### src/rtl/bsg_hash_bank_arb.sv
// ---------------------------------------------------------------------------
// | Module : bsg_hash_bank_arb                                              |
// | Hashes each requester address to (bank, index), arbitrates round-robin  |
// | per bank, and holds each winner in a one-entry register per bank.       |
// | Revision: 1.0                                                           |
// ---------------------------------------------------------------------------
`default_nettype none

package bsg_hash_bank_pkg;

  // Bank hash for banks = 2^n * (2^m - 1).
  // The low n address bits select among the power-of-two copies. The
  // remaining bits are consumed m at a time from the top. A chunk that is not
  // all-ones names the bank, and the bits below it form the index, offset by
  // the entries already used on earlier levels. An all-ones chunk spills to
  // the next level down. Leftover bits narrower than m name the bank
  // directly. With no bits left at all, the entry lands in bank 0.
  function automatic int hash_f(input int addr, input int banks, input int width,
                                input logic want_bank);
    int   n, odd, m, ones, low, a, hw, rem, offset, bank, idx, chunk;
    logic done;
    n = 0;
    for (int i = 0; i < 31; i++)
      if ((n == i) && (((banks >> i) & 1) == 0)) n = i + 1;
    odd    = banks >> n;
    m      = $clog2(odd + 1);
    ones   = (1 << m) - 1;
    low    = addr & ((1 << n) - 1);
    a      = addr >> n;
    hw     = width - n;
    bank   = 0;
    idx    = 0;
    offset = 0;
    done   = 1'b0;
    // A single odd bank: the upper bits are the index as-is
    if (m <= 1) begin
      idx  = a;
      done = 1'b1;
    end
    for (int k = 0; k <= 32; k++) begin
      if (!done) begin
        rem = hw - m * k;
        if (rem >= m) begin
          chunk = (a >> (rem - m)) & ones;
          if (chunk != ones) begin
            bank = chunk;
            idx  = offset + (a & ((1 << (rem - m)) - 1));
            done = 1'b1;
          end else begin
            offset = offset + (1 << (rem - m));
          end
        end else begin
          bank = a & ((1 << rem) - 1);
          idx  = offset;
          done = 1'b1;
        end
      end
    end
    bank = (bank << n) | low;
    return want_bank ? bank : idx;
  endfunction

  // The all-ones address always yields the largest index, so it sizes the
  // index field
  function automatic int index_width_f(input int banks, input int width);
    int idx_max;
    idx_max = hash_f((1 << width) - 1, banks, width, 1'b0);
    return (idx_max > 0) ? $clog2(idx_max + 1) : 1;
  endfunction

  // True when banks has the form 2^n * (2^m - 1) and the address is wide
  // enough to hold the power-of-two bank bits
  function automatic logic supported_f(input int banks, input int width);
    int n, odd;
    if (banks < 1 || width < 1 || width > 30) return 1'b0;
    n = 0;
    for (int i = 0; i < 31; i++)
      if ((n == i) && (((banks >> i) & 1) == 0)) n = i + 1;
    odd = banks >> n;
    return (((odd + 1) & odd) == 0) && (width >= n);
  endfunction

endpackage

module bsg_hash_bank_arb #(
  parameter  int els_p          = 2,
  parameter  int banks_p        = 3,
  parameter  int width_p        = 4,
  parameter  int data_width_p   = 32,
  localparam int index_width_lp = bsg_hash_bank_pkg::index_width_f(banks_p, width_p),
  localparam int lg_els_lp      = (els_p > 1) ? $clog2(els_p) : 1
) (
  input  logic                                clk_i,
  input  logic                                reset_n_i,
  input  logic [els_p-1:0]                    v_i,
  input  logic [els_p*width_p-1:0]            addr_i,
  input  logic [els_p*data_width_p-1:0]       data_i,
  output logic [els_p-1:0]                    ready_o,
  output logic [banks_p-1:0]                  v_o,
  output logic [banks_p*index_width_lp-1:0]   index_o,
  output logic [banks_p*data_width_p-1:0]     data_o,
  output logic [banks_p*lg_els_lp-1:0]        src_id_o,
  input  logic [banks_p-1:0]                  ready_i
);

  localparam int lg_banks_lp = (banks_p > 1) ? $clog2(banks_p) : 1;

  if (!bsg_hash_bank_pkg::supported_f(banks_p, width_p) || els_p < 1) begin : g_bad_params
    $error("bsg_hash_bank_arb: banks_p=%0d / width_p=%0d / els_p=%0d not supported",
           banks_p, width_p, els_p);
  end

  logic [lg_banks_lp-1:0]    req_bank  [els_p];
  logic [index_width_lp-1:0] req_index [els_p];
  logic [data_width_p-1:0]   req_data  [els_p];

  logic                      can_load  [banks_p];
  logic                      grant     [banks_p];
  logic [lg_els_lp-1:0]      winner    [banks_p];

  logic                      slot_v    [banks_p];
  logic [index_width_lp-1:0] slot_index[banks_p];
  logic [data_width_p-1:0]   slot_data [banks_p];
  logic [lg_els_lp-1:0]      slot_src  [banks_p];
  logic [lg_els_lp-1:0]      ptr       [banks_p];

  // Hash every requester's address and unpack its payload
  always_comb begin
    int a;
    for (int r = 0; r < els_p; r++) begin
      a            = int'(addr_i[r*width_p +: width_p]);
      req_bank[r]  = lg_banks_lp'(bsg_hash_bank_pkg::hash_f(a, banks_p, width_p, 1'b1));
      req_index[r] = index_width_lp'(bsg_hash_bank_pkg::hash_f(a, banks_p, width_p, 1'b0));
      req_data[r]  = data_i[r*data_width_p +: data_width_p];
    end
  end

  // Per-bank round-robin: scan from ptr+1 upward, wrapping, for the first
  // valid requester that hashes to this bank
  always_comb begin
    int cand;
    for (int b = 0; b < banks_p; b++) begin
      can_load[b] = reset_n_i && (!slot_v[b] || ready_i[b]);
      grant[b]    = 1'b0;
      winner[b]   = '0;
      for (int k = 1; k <= els_p; k++) begin
        cand = int'(ptr[b]) + k;
        if (cand >= els_p) cand = cand - els_p;
        if (!grant[b] && v_i[cand] && (req_bank[cand] == lg_banks_lp'(b))) begin
          grant[b]  = 1'b1;
          winner[b] = lg_els_lp'(cand);
        end
      end
      grant[b] = grant[b] && can_load[b];
    end
  end

  // A requester hashes to one bank only, so ready_o is the OR of the grants
  always_comb begin
    ready_o = '0;
    for (int b = 0; b < banks_p; b++)
      if (grant[b]) ready_o[winner[b]] = 1'b1;
  end

  // Output slots and arbiter pointers; a load may coincide with a dequeue
  always_ff @(posedge clk_i or negedge reset_n_i) begin
    if (!reset_n_i) begin
      for (int b = 0; b < banks_p; b++) begin
        slot_v[b]     <= 1'b0;
        slot_index[b] <= '0;
        slot_data[b]  <= '0;
        slot_src[b]   <= '0;
        ptr[b]        <= lg_els_lp'(els_p - 1);
      end
    end else begin
      for (int b = 0; b < banks_p; b++) begin
        if (grant[b]) begin
          slot_v[b]     <= 1'b1;
          slot_index[b] <= req_index[winner[b]];
          slot_data[b]  <= req_data[winner[b]];
          slot_src[b]   <= winner[b];
          ptr[b]        <= winner[b];
        end else if (ready_i[b]) begin
          slot_v[b]     <= 1'b0;
        end
      end
    end
  end

  for (genvar b = 0; b < banks_p; b++) begin : g_bank_out
    assign v_o[b]                                      = slot_v[b];
    assign index_o[b*index_width_lp +: index_width_lp] = slot_index[b];
    assign data_o[b*data_width_p +: data_width_p]      = slot_data[b];
    assign src_id_o[b*lg_els_lp +: lg_els_lp]          = slot_src[b];
  end

endmodule

`default_nettype wire
### config.mk
export PLATFORM = asap7
export DESIGN_NAME = bsg_hash_bank_arb
export DESIGN_NICKNAME = d
export VERILOG_FILES = /design/src/rtl/bsg_hash_bank_arb.sv
export SDC_FILE = /design/constraint.sdc
export NUM_CORES = 1
export LEC_CHECK = 0
export ABC_CLOCK_PERIOD_IN_PS = 270
export BUFFER_PORTS_ARGS = -buffer_cell BUFx2_ASAP7_75t_R
export CAP_MARGIN = 10
export CORE_MARGIN = 1
export CORE_UTILIZATION = 45
export CORNER = TC
export DETAILED_ROUTE_END_ITERATION = 10
export PLACE_DENSITY = 0.72
export SLEW_MARGIN = 20
export SYNTH_ARGS = -nofsm -noshare
export SYNTH_HDL_FRONTEND = slang
export SYNTH_SLANG_ARGS = --single-unit
### constraint.sdc
# times in ps, capacitances in fF
create_clock -name clk_i -period 270 [get_ports clk_i]
set_input_delay 13.5 -clock clk_i [delete_from_list [all_inputs] [get_ports clk_i]]
set_output_delay 13.5 -clock clk_i [all_outputs]
set_load 2 [all_outputs]
==> metrics.yaml <==
finalMaxSlewViolations: 0
netlist_instances: 439
clock.fmax_ghz: 3.213
clockRootBuffer: "BUFx4"
die-width_um: 15.15
placedCellCount: 826
die-area_um2: 229.5
route.detailed.drc: 0
grt_pass1_wl_mm: 3.650
clockPowerShare_pct: 30.3
crit_arrival_ps: 298
p_per_area_nw_per_um2: 15200
wl_m2_um: 703
layout_setup_ws_ps: -41.22
dr.first_iter.drc_count: 326
nets: 1094
p_sw_share_pct: 31.04
place.gp.congestion: 0.6146
io_buffers: 191
ys_seq_elements: 114
dr.pass1.iters: 4
rows: 48
initial_core_util_pct: 45.76
grt_max_degree: 105
drive_gt1_share_pct: 62.06
ir_drop_v: 0.004937
reg2reg_depth: 6
area_growth_pct: 58.95
finalCriticalPeriod_ps: 311.2
status: "finished, violations left"
slew-limit-headroom_pct: 37.08
seq_area_frac_synth_pct: 55.54
hold_end: "index_o[1]"
fin_tns_setup_ps: -64.80
m4_length_um: 342
clockBufferDepth: 2
required_ps: 257
p_switching_w: 0.0005838
syn_avg_cell_area_um2: 0.1773
route.m3.wl_mm: 1.370
path_clk_slew_ps: 14
fin_skew_ps: 4.696
setup_viol: 2
critPathKind: "register to output pin"
internal_power_w: 0.001297
dp_hpwl_mm: 1.502
crit_fanout: 3
die_h_um: 15.15
period_share_pct: 115.3
final-seq-area_um2: 43.22
core_area_um2: 170.1
yosysWarningCount: 1
layoutNonFillerInstCount: 1124
hold_path_depth: 4
diodes: 0
clock_sink_count: 114
grt_pass1_vias: 7223
htree_levels: 4
start_kind: "register"
insertion_delay_ps: 82
routed_via_density: 6.892
wl_per_cell_um: 2.283
drt_wl_total_mm: 2.566
violations: "negative setup slack"
fillers: 749
drtAntennaViolNets: 0
cts_tree: "built"
hp-class: "primary input to register"
hold_viol_final: 0
maxCapViolCount: 0
topRoutingLayerUsed: "M5"
vias: 7747
r2r-start: "ptr[2]"
r2r_slack_ps: 0.4
power_leakage_nw: 90.06
cts_buffers: 17
grt_overflow: 0
worstMarginPinSlew_ps: 201.3
synth_area_um2: 77.81
synth_cell_type_count: 35
r2r-end: "data_o[9]"
multiInputGateArea_um2: 25.47
power_frac_seq_pct: 33.6
critPathCaptureType: "output pin"
io_pins: 192
grtUsageTotal_pct: 12.69
hp-start: "addr_i[1]"
combPwrFrac_pct: 36.1
rsz0062_at_grt: "true"
[cells by family after synthesis]
| group | Yosys count | share of synthesized area (%) |
|---|---|---|
| xor gates and xnor gates | 2 | 0.4497 |
| DFF | 114 | 55.54 |
| AOI/OAI and AO/OA | 140 | 28.33 |
| other | 1 | 0.05621 |
| buffers and inverters | 154 | 12.01 |
| and+or+nand+nor | 28 | 3.616 |
[metrics by stage]
step / setup WS (ps) / area (um^2) / total power (W) / util [%] / hold slack (ps)
floorplan: 22.73 / 82.76 / 0.0009883 / - / -13.17
finish: -41.22 / 123.7 / 0.001880 / 72.73 / 4.083
detailed placement: 15.30 / 97.69 / 0.001207 / 57.44 / 9.929
global route: -48.67 / 123.7 / 0.001929 / 72.73 / 0.5383
global placement: 17.32 / 97.69 / 0.001203 / 57.44 / 9.962
CTS: -39.56 / 117.3 / 0.001841 / 68.99 / -36.38
[worst max-delay path, cell delays in order (launching register included)]
cell         delay, ps
DFFASRHQNx1         63
BUFx3               25
INVx1               10
NAND2x1              9
OA211x2             35
BUFx6f              21
OR3x1               30
BUFx3               21
[cell usage in the layout, fill, tap and decap left out, drive strengths merged, types with 2 or more instances in the layout]
cell / netlist / routed
NOR2: 2 / 2
XNOR2: 2 / 2
AO221: 4 / 4
BUF: 36 / 505
AOI21: 7 / 7
DFFASRHQN: 114 / 114
AO222: 99 / 99
TIEHI: 1 / 114
AO22: 2 / 2
OAI21: 5 / 5
INV: 118 / 125
NAND3: 2 / 2
AND2: 8 / 8
OR3: 2 / 2
AO21: 8 / 8
NAND2: 8 / 8
AND4: 2 / 2
OA211: 3 / 3
OA21: 8 / 8
[how the worst max path moves through the flow]
stage / startpoint / to / slack [ps] / cells past startpoint
after global placement: ptr[2] / data_o[10] / 17 / 5
after CTS: v_o[1] / ready_o[1] / -40 / 6
final: ptr[2] / ready_o[1] / -41 / 7
after global routing: ptr[2] / ready_o[1] / -49 / 7
after detailed placement: v_o[1] / ready_o[1] / 15 / 6
after floorplan: ptr[2] / data_o[0] / 23 / 6
[power groups by stage]
stage          logic [W]  registers [W]  clock network (W)
6_report        0.000679       0.000632           0.000570
2_1_floorplan   0.000354       0.000635                  0
5_1_grt         0.000704       0.000637           0.000588
3_3_place_gp    0.000565       0.000638                  0
3_5_place_dp    0.000568       0.000639                  0
4_1_cts         0.000640       0.000631           0.000571
[per-layer routing]
layer | GRT usage [%] | up-vias
M1 | - | 2676
M2 | 25.72 | 4060
M3 | 27.82 | 838
M4 | 3.174 | 173
M5 | 5.135 | 0
M6 | 0 | 0
M7 | 0 | -
[state kept, by name (all words and copies together) (netlist names)]
signal,count
data_o,96
index_o,9
ptr,3
src_id_o,3
v_o,3
[cell usage after synthesis]
| cell | n | area [um^2] |
|---|---|---|
| AND2x2 | 7 | 0.6124 |
| AND2x4 | 1 | 0.1458 |
| AND3x1 | 1 | 0.08748 |
| AND4x2 | 2 | 0.2333 |
| AND5x1 | 1 | 0.1166 |
| AO21x1 | 7 | 0.6124 |
| AO21x2 | 1 | 0.1021 |
| AO221x1 | 4 | 0.5832 |
| AO222x2 | 99 | 17.32 |
| AO22x1 | 1 | 0.1312 |
| AO22x2 | 1 | 0.1458 |
| AO32x1 | 1 | 0.1166 |
| AOI211x1 | 1 | 0.1750 |
| AOI21x1 | 7 | 0.8165 |
| AOI22x1 | 1 | 0.1458 |
| BUFx12f | 3 | 0.7873 |
| BUFx2 | 10 | 0.7290 |
| BUFx3 | 11 | 0.9623 |
| BUFx4f | 2 | 0.2333 |
| BUFx6f | 10 | 1.458 |
| DFFASRHQNx1 | 114 | 43.22 |
| INVx1 | 117 | 5.118 |
| INVx2 | 1 | 0.05832 |
| NAND2x1 | 8 | 0.6998 |
| NAND3x1 | 2 | 0.3208 |
| NOR2x1 | 2 | 0.1750 |
| NOR3x1 | 1 | 0.1604 |
| OA211x2 | 3 | 0.3499 |
| OA21x2 | 8 | 0.8165 |
| OAI21x1 | 5 | 0.5832 |
| OAI22x1 | 1 | 0.1458 |
| OR2x2 | 1 | 0.08748 |
| OR3x1 | 2 | 0.1750 |
| TIEHIx1 | 1 | 0.04374 |
| XNOR2x1 | 2 | 0.3499 |
[layout make-up]
class | instances | area share (%)
multi-input cells | 170 | 20.59
repair buffers | 480 | 29.79
clock buffers | 25 | 3.760
inverters | 118 | 4.197
flip-flops and latches | 114 | 34.94
well taps | 96 | 2.263
clock inverters | 7 | 0.4244
tie cells | 114 | 4.032
[repair_timing]
action                     4_1_cts  5_1_grt
hold buffers                   177       69
setup buffers                   13        3
setup endpoints to repair        2       48
hold endpoints to repair       219       89
gates resized for setup          6       21
pin swaps                        6        4
gates cloned                     3        2
No activity file was read; power rests on OpenSTA's default activity.
